===== config.mk =====
export PLATFORM = asap7
export DESIGN_NAME = inverse_filter
export DESIGN_NICKNAME = d
export VERILOG_FILES = /design/src/rtl/filter_pkg.sv /design/src/rtl/inv_stage.sv /design/src/rtl/inverse_filter.sv
export SDC_FILE = /design/constraint.sdc
export NUM_CORES = 1
export LEC_CHECK = 0
export ABC_AREA = 1
export BUFFER_PORTS_ARGS = -buffer_cell BUFx3_ASAP7_75t_R
export CORE_MARGIN = 1.2
export CORE_UTILIZATION = 54
export CORNER = BC
export CTS_CLUSTER_SIZE = 28
export DETAILED_ROUTE_END_ITERATION = 16
export GPL_ROUTABILITY_DRIVEN = 0
export PLACE_DENSITY = 0.86
export SYNTH_ARGS = -nofsm -noshare
export SYNTH_HDL_FRONTEND = slang
export SYNTH_SLANG_ARGS = --single-unit

===== constraint.sdc =====
# times in ps, capacitances in fF
create_clock -name clk -period 460 [get_ports clk]
set_clock_uncertainty 10 [all_clocks]
set_input_delay 138 -clock clk [delete_from_list [all_inputs] [get_ports clk]]
set_output_delay 138 -clock clk [all_outputs]
set_load 1 [all_outputs]

===== src/rtl/filter_pkg.sv =====
// Constants shared by the forward two-tap filter and its inverse decoder.
package filter_pkg;

    localparam int SAMPLE_W = 32;

    typedef enum logic {
        PHASE_EVEN = 1'b0,
        PHASE_ODD  = 1'b1
    } phase_e;

endpackage


===== src/rtl/inv_stage.sv =====
// Recursive inverse of y[n] = x[n] + x[n-1]: x[n] = y[n] - hist, hist <= x[n] on load.
import filter_pkg::*;

module inv_stage #(
    parameter int W = SAMPLE_W
) (
    input  logic         clk,
    input  logic         rst_n,
    input  logic         clear_i,
    input  logic         load_i,
    input  logic [W-1:0] data_i,
    output logic [W-1:0] diff_o
);

    logic [W-1:0] hist_q, hist_d;

    always_comb begin
        diff_o = data_i - hist_q;
        hist_d = hist_q;
        if (clear_i) begin
            hist_d = '0;
        end else if (load_i) begin
            hist_d = diff_o;
        end
    end

    always_ff @(posedge clk or negedge rst_n) begin
        if (!rst_n) begin
            hist_q <= '0;
        end else begin
            hist_q <= hist_d;
        end
    end

endmodule


===== src/rtl/inverse_filter.sv =====
// Streaming decoder for the two-tap filter with a single registered output stage,
// tagging each recovered sample with its even/odd phase and running index.
import filter_pkg::*;

module inverse_filter #(
    parameter int W     = SAMPLE_W,
    parameter int CNT_W = 16
) (
    input  logic             clk,
    input  logic             reset,
    input  logic             clear,
    input  logic             in_valid,
    output logic             in_ready,
    input  logic [W-1:0]     in_data,
    output logic             out_valid,
    input  logic             out_ready,
    output logic [W-1:0]     out_data,
    output logic             out_phase,
    output logic [CNT_W-1:0] out_index
);

    logic             out_valid_q, out_valid_d;
    logic [W-1:0]     out_data_q, out_data_d;
    phase_e           out_phase_q, out_phase_d;
    logic [CNT_W-1:0] out_index_q, out_index_d;
    phase_e           phase_q, phase_d;
    logic [CNT_W-1:0] count_q, count_d;
    logic [W-1:0]     diff;
    logic             accept;

    // Gated by reset so the block refuses input while held in reset.
    assign in_ready = reset && !clear && (!out_valid_q || out_ready);
    assign accept   = in_valid && in_ready;

    inv_stage #(.W(W)) u_inv_stage (
        .clk     (clk),
        .rst_n   (reset),
        .clear_i (clear),
        .load_i  (accept),
        .data_i  (in_data),
        .diff_o  (diff)
    );

    always_comb begin
        // NOTE: every _d gets its hold value first, so no path leaves it unassigned (no latch).
        out_valid_d = out_valid_q;
        out_data_d  = out_data_q;
        out_phase_d = out_phase_q;
        out_index_d = out_index_q;
        phase_d     = phase_q;
        count_d     = count_q;
        if (clear) begin
            out_valid_d = 1'b0;
            phase_d     = PHASE_EVEN;
            count_d     = '0;
        end else if (accept) begin
            out_valid_d = 1'b1;
            out_data_d  = diff;
            out_phase_d = phase_q;
            out_index_d = count_q;
            phase_d     = (phase_q == PHASE_EVEN) ? PHASE_ODD : PHASE_EVEN;
            count_d     = count_q + CNT_W'(1);
        end else if (out_ready) begin
            out_valid_d = 1'b0;
        end
    end

    // NOTE: state updates use <= so all registers see pre-edge values of each other.
    always_ff @(posedge clk or negedge reset) begin
        if (!reset) begin
            out_valid_q <= 1'b0;
            out_data_q  <= '0;
            out_phase_q <= PHASE_EVEN;
            out_index_q <= '0;
            phase_q     <= PHASE_EVEN;
            count_q     <= '0;
        end else begin
            out_valid_q <= out_valid_d;
            out_data_q  <= out_data_d;
            out_phase_q <= out_phase_d;
            out_index_q <= out_index_d;
            phase_q     <= phase_d;
            count_q     <= count_d;
        end
    end

    assign out_valid = out_valid_q;
    assign out_data  = out_data_q;
    assign out_phase = out_phase_q;
    assign out_index = out_index_q;

endmodule

# --- Word level (Yosys, flattened, before mapping) ---
# Cells that the tools add are included.
classes:
  n_mux: 10
  n_reduce_logical: 9
  n_addsub: 2
  n_bitwise: 1
ops:
  columns: ["operator", "n"]
  rows:
  - ["$mux 32", 2]
  - ["$mux 16", 2]
  - ["$sub 32x32->32", 1]
  - ["$add 16x1->16 const B", 1]
  - ["$mux 1", 6]
  - ["$logic_and 1x1->1", 3]
  - ["$reduce_bool 3->1", 1]
  - ["$logic_not 1->1", 2]
  - ["$reduce_and 2->1", 1]
  - ["$reduce_bool 2->1", 1]
  - ["$logic_or 1x1->1", 1]
  - ["$not 1->1", 1]
word_totals:
  output_inout_bits: 51
  ff_bits: 99
  word_cells: 29
  input_bits: 37

# --- Longest topological paths before layout ---
# Gate-level depths: netlist of the first run.
logic_depth:
  ltp_word: 6
  mapped_depth: 11
  ltp_nobuf: 10

# --- Cells and area by module ---
# From an unflattened synthesis of the first run, not the netlist that was laid out.
hier_totals:
  cells_unflattened: 962
  area_unflattened_um2: 120.883
modules_own_cells:
  columns: ["mod", "cells_each", "instances", "seq_area_each_um2", "area_each_um2"]
  rows:
  - ["inv_stage", 630, 1, 12.131, 73.017]
  - ["inverse_filter", 332, 1, 25.398, 47.866]

# --- Worst setup path after synthesis of the first run ---
# OpenSTA, ideal clock, no wires.
synth_path:
  path_kind: "input to output"
  from: "input port clear"
  to: "output port in_ready"
  cell_stages: 4
  required_time_ps: 312.0
  path_buffers: 2
  t_arrival_ps: 213.1
  slack_ps: 98.9
  cell_sequence: "BUFx6f -> OR3x1 -> INVx2 -> BUFx2"
synth_between:
  elab_chain_cells: 3
synth_lines:
  columns: ["element", "line", "rtl"]
  rows:
  - ["start: declaration", "inverse_filter.sv:11", "input logic clear,"]
  - ["$logic_not 1->1", "inverse_filter.sv:32", "assign in_ready = reset && !clear && (!out_valid_q || out_ready);"]
  - ["$logic_and 1x1->1 (2 in a row)", "inverse_filter.sv:32", null]
  - ["end: declaration", "inverse_filter.sv:13", "output logic in_ready,"]
# Every way passes these cells.

# --- Worst setup path after layout of the first run ---
# Same ends and word-level chain as after synthesis.

==> results of run 1 <==
[report_power, final]
part,total [mW],switching [mW],internal (mW)
registers,0.309,0.0339,0.275
clock network,0.210,0.143,0.0674
logic,0.409,0.237,0.172
[layout by cell type (no fill, tap or decap), drive strengths merged]
cell,n
OR3,1
XNOR2,28
AO21,62
AOI21,72
NAND2,98
INV,145
AOI211,4
NOR3,8
DFFASRHQN,99
OAI21,101
AND2,20
TIEHI,99
OR2,15
CKINVDC,5
OAI22,2
OA21,11
NOR2,92
AND3,26
BUF,100
FA,1
NAND3,3
XOR2,21
MAJ,3
AND4,3
OA211,3
[sequential cells by signal, indices dropped and copies added, names as in the netlist]
| signal | cells |
|---|---|
| out_data | 32 |
| u_inv_stage.hist_q | 32 |
| count_q | 16 |
| out_index | 16 |
| out_phase | 1 |
| out_valid | 1 |
| phase_q | 1 |
[metal layers]
metal  routed length, um  global-route usage
M2                   786               0.233
M3                  1020               0.194
M4                   213              0.0225
M5                    68              0.0226
M6                     0                   0
M7                     0                   0
[worst max-delay path, stage by stage]
cell	delay (ps)
BUFx3	19
OR3x1	26
INVx2	21
BUFx3	20
[area by class of cell]
| cell class | count | share of cell area |
|---|---|---|
| tap | 102 | 0.0242 |
| tie | 99 | 0.0352 |
| timing repair buffer | 91 | 0.0656 |
| clock inverter | 7 | 0.0159 |
| inverter | 143 | 0.0515 |
| clock buffer | 9 | 0.00746 |
| sequential | 99 | 0.305 |
| multi-input combinational | 574 | 0.495 |
[cell families after synthesis]
| group | after synthesis |
|---|---|
| AO/OA/AOI/OAI | 255 |
| other | 1 |
| adder cells (fa/ha/maj) | 4 |
| AND/OR/NAND/NOR | 266 |
| XOR/XNOR | 49 |
| flip-flops | 99 |
| buffers and inverters | 166 |
[worst max-delay path by stage]
stage               startpoint                                 end  slack, ps  cells after the start
floorplan                clear                            in_ready         99                      4
global placement         clear  u_inv_stage.hist_q[16]$_DFFE_PN0P_         50                      9
detailed placement       clear  u_inv_stage.hist_q[18]$_DFFE_PN0P_         48                      9
CTS                      clear                            in_ready         85                      4
global route             clear                            in_ready         82                      4
finish                   clear                            in_ready         85                      4
[stage by stage]
| step | hold WS (ps) | util | instances | setup slack (ps) | power [mW] |
|---|---|---|---|---|---|
| detailed placement | 28.7 | 0.622 | 1108 | 47.7 | 0.725 |
| CTS | 29.1 | 0.637 | 1124 | 85.2 | 0.931 |
| floorplan | 26.9 | - | 938 | 98.9 | 0.630 |
| finish | 28.6 | 0.637 | 1124 | 84.5 | 0.928 |
| global placement | 28.6 | 0.622 | 1108 | 50.2 | 0.721 |
| global route | 30.1 | 0.637 | 1124 | 82.4 | 0.962 |
==> results.toml, run 1 <==
[cts]
insertion_delay_ps = 53
clkTransAtPathRegs_ps = 26
cts_tree = "built"
post_cts.repair.setup_buffers = 0
cts-buffers-inserted = 9
htreeDepth = 3
cts_resized = 0
cts_root_buf = "BUFx4"
clk_path_buf_depth = 2
cts.sinks = 99
hold_buffers = 0

[sta]
drv_slew = 0
rsz0062_at_grt = "no"
worst_pin_slew_ps = 146
maxSlewHeadroom = 0.545
hold_violations = 0
min_period_ps = 375
fin_setup_tns_ps = 0
clock.fmax_mhz = 2660
period_share = 0.816
setup_viol_count_final = 0

[outcome]
status = "finished clean"

[layout]
synthToLayoutAreaGrowth_pct = 14.8
post-route-cell-area_um2 = 123
n_fill_cell = 1058
multiInputGateArea_um2 = 61.0
drive_gt1_frac = 0.212
n_antenna_cell = 0
final_nets = 1055
seq_area_um2 = 37.5

[power]
p_per_area_mw_per_mm2 = 7540
p_leak_nw = 61.4
irDropWorstVdd_mv = 3.00

[logic_synthesis]
synth_flop_cell = "DFFASRHQNx1"
synth_top_cell_by_area = "DFFASRHQNx1"
synth_comb_area_leader = "compound AO/OA/AOI/OAI gates"
synth_most_common_cell = "INVx1"
yosysWarnings = 1
synth_compound_area_frac = 0.262
synthArstFlopShare = 1.00
synth-xor-area-share = 0.0733
synth_area_leaders = "DFFASRHQNx1 35%, OAI21x1 11%, AOI21x1 7.8%"
ys_seq_area_frac = 0.350
syn-instance-count = 840
ys_ff_latch = 99
synthDistinctLibCells = 33
synth_adder_area_share = 0.00558
yosys-top-cells-count = "139 x INVx1, 101 x OAI21x1, 99 x DFFASRHQNx1, 96 x NAND2x1, 89 x NOR2x1"
synth_top_area_frac = 0.350
syn_area_per_cell_um2 = 0.128
yosys.area_share.simple = 0.228
syn-cell-area_um2 = 107

[floorplanning]
start_util = 0.555
io_pins = 88
chipHeight_um = 16.5
rows = 51
core_um2 = 193
die_area_um2 = 272
die_x_um = 16.5

[setup_path]
crit_required_ps = 312
endpoint_kind = "output pin"
timing.reg2reg.setup_slack_ps = 142
cp_max_fo = 14
crit_type = "in2out"
start_kind = "primary input"
reg2reg_to = "u_inv_stage.hist_q[16]$_DFFE_PN0P_"
r2r-start = "out_valid$_DFFE_PN0P_"
r2r_cells = 9
critPathArrivalTime_ps = 227

[detailed_routing]
route.vias.total = 7582
via_per_inst = 6.75
remaining_drc_errors = 0
wl_per_cell_um = 1.86
drt_iter0_drc = 81
drt_first_pass_iters = 3
ant_nets = 0
wl_um = 2090

[global_routing]
grt_pass1_wl_um = 3390
first_global_vias = 7086
grt.overflow.total = 0
grt_max_degree = 100
grtUsageTotal = 0.0968

[place]
dpl_cell_area_um2 = 120
io_buffers = 87
hpwl_um = 1670

[worst_hold_path]
worstHoldPathCells = 1
hold-path-endpoint = "out_data[14]$_DFFE_PN0P_"
hp-start = "out_data[14]$_DFFE_PN0P_"
holdCritPathClass = "reg2reg"

[flow_run]
cap_violations = 0
Note: power is estimated with default switching activity, not from simulation.
==> run 2, diff against run 1 <==
PLACE_DENSITY = 0.89   (was 0.86)
clock period = 300 ps   (was 460 ps; I/O delays follow)
==> run 2 against run 1 <==
Against the previous run: setup slack worse by 50 ps; via count is 2.1% higher; register-to-register slack worse by 93 ps; combinational power is 55% higher; highest routed layer unchanged.
==> results.toml, run 2 (synthesis gave the netlist of run 1 again) <==
[outcome]
status = "finished clean"

[power]
irDropWorstVdd_mv = 3.38
pwr-share-clk = 0.218
p_int_mw = 0.787
switching_power_mw = 0.630
p_leak_nw = 62.2
p_seq_frac = 0.335
comb_power_share = 0.447
p_per_area_mw_per_mm2 = 11400
swShare = 0.444

[flow_run]
cap_violations = 0

[worst_hold_path]
hold-path-endpoint = "out_data[13]$_DFFE_PN0P_"
holdCritPathClass = "reg2reg"
hp-start = "out_data[13]$_DFFE_PN0P_"
worstHoldPathCells = 1

[sta]
rsz0062_at_grt = "no"
min_period_ps = 266
worst_pin_slew_ps = 238
clock.fmax_mhz = 3760
setup_viol_count_final = 0
worst_hold_slack_ps = 28.2
maxSlewHeadroom = 0.256
drv_slew = 0
hold_violations = 0
fin_setup_tns_ps = 0
period_share = 0.886

[floorplanning]
die_x_um = 16.5
rows = 51
core_um2 = 193
start_util = 0.555
die_area_um2 = 272
io_pins = 88
chipHeight_um = 16.5

[setup_path]
crit_chain = "NOR2x1 -> OR3x1 -> INVx2 -> BUFx3"
cp_slowest_stage_delay_ps = 47
crit_type = "reg2out"
critPathLaunch = "out_valid$_DFFE_PN0P_"
crit_buf_inv = 2
reg2reg_to = "u_inv_stage.hist_q[22]$_DFFE_PN0P_"
r2r_cells = 10
r2r-start = "u_inv_stage.hist_q[1]$_DFFE_PN0P_"
endpoint_kind = "output pin"
crit_required_ps = 200
cp_max_fo = 4
critPathArrivalTime_ps = 166
crit_slowest_cell = "DFFASRHQNx1"
start_kind = "register"
cp_top_family = "flip-flops"
timing.reg2reg.setup_slack_ps = 49

[detailed_routing]
wl_per_cell_um = 1.94
drt_iter0_drc = 119
ant_nets = 0
drt_first_pass_iters = 4
route.vias.total = 7742
wl_um = 2190
via_per_inst = 6.84
remaining_drc_errors = 0

[layout]
mostFrequentLayoutCells = "139 x INVx1, 101 x OAI21x1, 99 x DFFASRHQNx1, 99 x TIEHIx1, 96 x NAND2x1"
drive_gt1_frac = 0.218
layout_commonest_cell = "INVx1"
n_antenna_cell = 0
synthToLayoutAreaGrowth_pct = 15.6
final_nets = 1063

[cts]
htreeDepth = 3
cts_tree = "built"
cts_root_buf = "BUFx4"
cts_resized = 0
hold_buffers = 0
insertion_delay_ps = 52
cts.sinks = 99
clk_path_buf_depth = 2
clkTransAtPathRegs_ps = 26
post_cts.repair.setup_buffers = 0
cts-buffers-inserted = 9

[global_routing]
first_global_vias = 7328
grt_pass1_wl_um = 3520
grtUsageTotal = 0.101
grt.overflow.total = 0
grt_max_degree = 100

[place]
hpwl_um = 1750
io_buffers = 87
==> run 2: metrics by stage <==
stage	power (mW)	cell area, um2	utilization	setup WS (ps)	instances
2_1_floorplan	0.966	111	-	33.4	938
3_3_place_gp	1.11	121	0.626	8.52	1116
3_5_place_dp	1.12	121	0.626	6.36	1116
4_1_cts	1.42	124	0.641	32.0	1132
5_1_grt	1.47	124	0.641	25.9	1132
6_report	1.42	124	0.641	34.2	1132
==> run 2: worst register-to-register path: cells and delay by family, from the launching register on <==
family,cells,stage delay [ps]
AO/OA/AOI/OAI,3,44
adder cells (fa/ha/maj),1,27
buffers and inverters,1,19
flip-flops,1,53
AND/OR/NAND/NOR,5,85
==> run 2: power groups by stage <==
stage | Combinational [mW] | Sequential [mW] | Clock, mW
3_3_place_gp | 0.626 | 0.484 | 0
3_5_place_dp | 0.632 | 0.485 | 0
5_1_grt | 0.663 | 0.479 | 0.325
2_1_floorplan | 0.491 | 0.475 | 0
6_report | 0.633 | 0.475 | 0.309
4_1_cts | 0.634 | 0.475 | 0.310
==> run 2: cell type report <==
cell class / instances / area (um2)
inverters: 143 / 6.34
well taps: 102 / 2.97
multi-input cells: 574 / 61.0
clock buffers: 9 / 0.919
fillers: 1023 / 69.4
flip-flops and latches: 99 / 37.5
tie cells: 99 / 4.33
repair buffers: 99 / 8.95
clock inverters: 7 / 1.90
==> run 2: worst max-delay path by stage <==
stage,endpoint,slack (ps),cells past startpoint
finish,in_ready,34,4
global route,in_ready,26,4
CTS,in_ready,32,4
detailed placement,out_data[30]$_DFFE_PN0P_,6,11
global placement,out_data[22]$_DFFE_PN0P_,9,11
floorplan,out_data[30]$_DFFE_PN0P_,33,10
==> run 2: metal layers <==
metal / routed length [um] / track usage / share of wire / vias up
M1: - / - / - / 2936
M2: 755 / 0.232 / 0.34 / 4251
M7: 0 / 0 / 0 / -
M4: 261 / 0.0234 / 0.12 / 63
M3: 1100 / 0.209 / 0.50 / 492
M5: 76 / 0.0269 / 0.035 / 0
M6: 0 / 0 / 0 / 0
==> run 3, diff against run 2 <==
RECOVER_POWER = 100   (was not set)
==> run 3 against run 2 <==
Against the previous run: combinational power shrank 3.5%; register-to-register slack lost 20 ps; setup slack lost 5.3 ps; total power shrank 1.5%; the flow now finishes with violations (max-capacitance violations, max-slew violations); design area shrank 1.0%.
==> results.toml, run 3 (synthesis gave the netlist of run 1 again) <==
[sta]
clock.fmax_mhz = 3690
drv_slew = 100
min_period_ps = 271
maxSlewHeadroom = -0.236
worst_pin_slew_ps = 396
hold_violations = 0
rsz0062_at_grt = "no"
fin_setup_tns_ps = 0
period_share = 0.904
worst_hold_slack_ps = 28.3
setup_viol_count_final = 0

[floorplanning]
chipHeight_um = 16.5
io_pins = 88
die_x_um = 16.5
rows = 51
core_um2 = 193
die_area_um2 = 272
start_util = 0.555

[layout]
synthToLayoutAreaGrowth_pct = 14.4
layout_commonest_cell = "INVx1"
n_antenna_cell = 0
mostFrequentLayoutCells = "141 x INVx1, 101 x OAI21x1, 99 x DFFASRHQNx1, 99 x TIEHIx1, 97 x NAND2x1"
final_nets = 1063
drive_gt1_frac = 0.215

[detailed_routing]
wl_um = 2190
route.vias.total = 7741
ant_nets = 0
via_per_inst = 6.84
wl_per_cell_um = 1.94
remaining_drc_errors = 0
drt_first_pass_iters = 4
drt_iter0_drc = 118

[cts]
clkTransAtPathRegs_ps = 26
cts-buffers-inserted = 9
hold_buffers = 0
cts_tree = "built"
insertion_delay_ps = 53
clk_path_buf_depth = 2
cts.sinks = 99
cts_resized = 0
cts_root_buf = "BUFx4"
post_cts.repair.setup_buffers = 0
htreeDepth = 3

[outcome]
status = "complete, but fails checks"
failed_checks = "max-capacitance violations, max-slew violations"

[power]
p_leak_nw = 60.0
irDropWorstVdd_mv = 3.36
p_per_area_mw_per_mm2 = 11400
p_total_mw = 1.40

[setup_path]
endpoint_kind = "register"
cp_max_fo = 19
critPathArrivalTime_ps = 308
crit_type = "reg2reg"
crit_required_ps = 337
start_kind = "register"

[place]
hpwl_um = 1750
io_buffers = 87

[global_routing]
grt.overflow.total = 0
grt_pass1_wl_um = 3520
first_global_vias = 7328
grtUsageTotal = 0.101
grt_max_degree = 100

[worst_hold_path]
holdCritPathClass = "reg2reg"

[flow_run]
cap_violations = 1
-- run 3: cell count changes in the layout (fill, tap and decap cells not counted), moves of 2 or more --
cell,delta
INVx2,-2
INVx1,+2
BUFx3,-54
BUFx6f,-4
BUFx2,+58
-- run 3: path summary, 6_finish.rpt --
path | cells after the start | from | slack [ps] | endpoint
max | 9 | out_valid$_DFFE_PN0P_ | 29 | u_inv_stage.hist_q[25]$_DFFE_PN0P_
min | 1 | out_data[13]$_DFFE_PN0P_ | 28 | out_data[13]$_DFFE_PN0P_
max reg2reg | 9 | out_valid$_DFFE_PN0P_ | 29 | u_inv_stage.hist_q[25]$_DFFE_PN0P_
min reg2reg | 1 | out_data[13]$_DFFE_PN0P_ | 28 | out_data[13]$_DFFE_PN0P_
max in group asynchronous | 2 | reset | 95 | out_valid$_DFFE_PN0P_
min in group asynchronous | 2 | reset | 85 | out_data[23]$_DFFE_PN0P_
-- run 3: stage by stage --
stage / worst slack [ps] / instance area, um2 / std cells / utilization
3_3_place_gp: 8.52 / 121 / 1116 / 0.626
5_1_grt: 19.3 / 123 / 1132 / 0.634
4_1_cts: 32.0 / 124 / 1132 / 0.641
2_1_floorplan: 33.4 / 111 / 938 / -
6_report: 28.9 / 123 / 1132 / 0.634
3_5_place_dp: 6.36 / 121 / 1116 / 0.626
-- run 3: layer usage --
| metal | track usage | routed length [um] | up-vias |
|---|---|---|---|
| M7 | 0 | 0 | - |
| M5 | 0.0269 | 73 | 0 |
| M2 | 0.232 | 762 | 4249 |
| M4 | 0.0234 | 258 | 63 |
| M6 | 0 | 0 | 0 |
| M1 | - | - | 2936 |
| M3 | 0.209 | 1100 | 493 |
-- run 3: cell type report --
type	count	area, um2
fill	1057	70.7
multi-input combinational	574	60.8
sequential	99	37.5
timing repair buffer	99	7.87
inverter	143	6.31
tie	99	4.33
tap	102	2.97
clock inverter	7	1.90
clock buffer	9	0.919
-- run 3: critical path, cell delays in order (launching register included) --
cell,delay [ps]
DFFASRHQNx1,47
NOR2x1,16
OR3x1,22
INVx1,13
AND2x2,29
BUFx2,47
NOR2x2,21
INVx4,20
OR2x2,22
OAI21x1,7
-- run 3: power breakdown --
group          switching [mW]  internal, mW
logic                   0.363         0.247
clock network           0.210        0.0990
registers              0.0530         0.423
total                   0.627         0.769
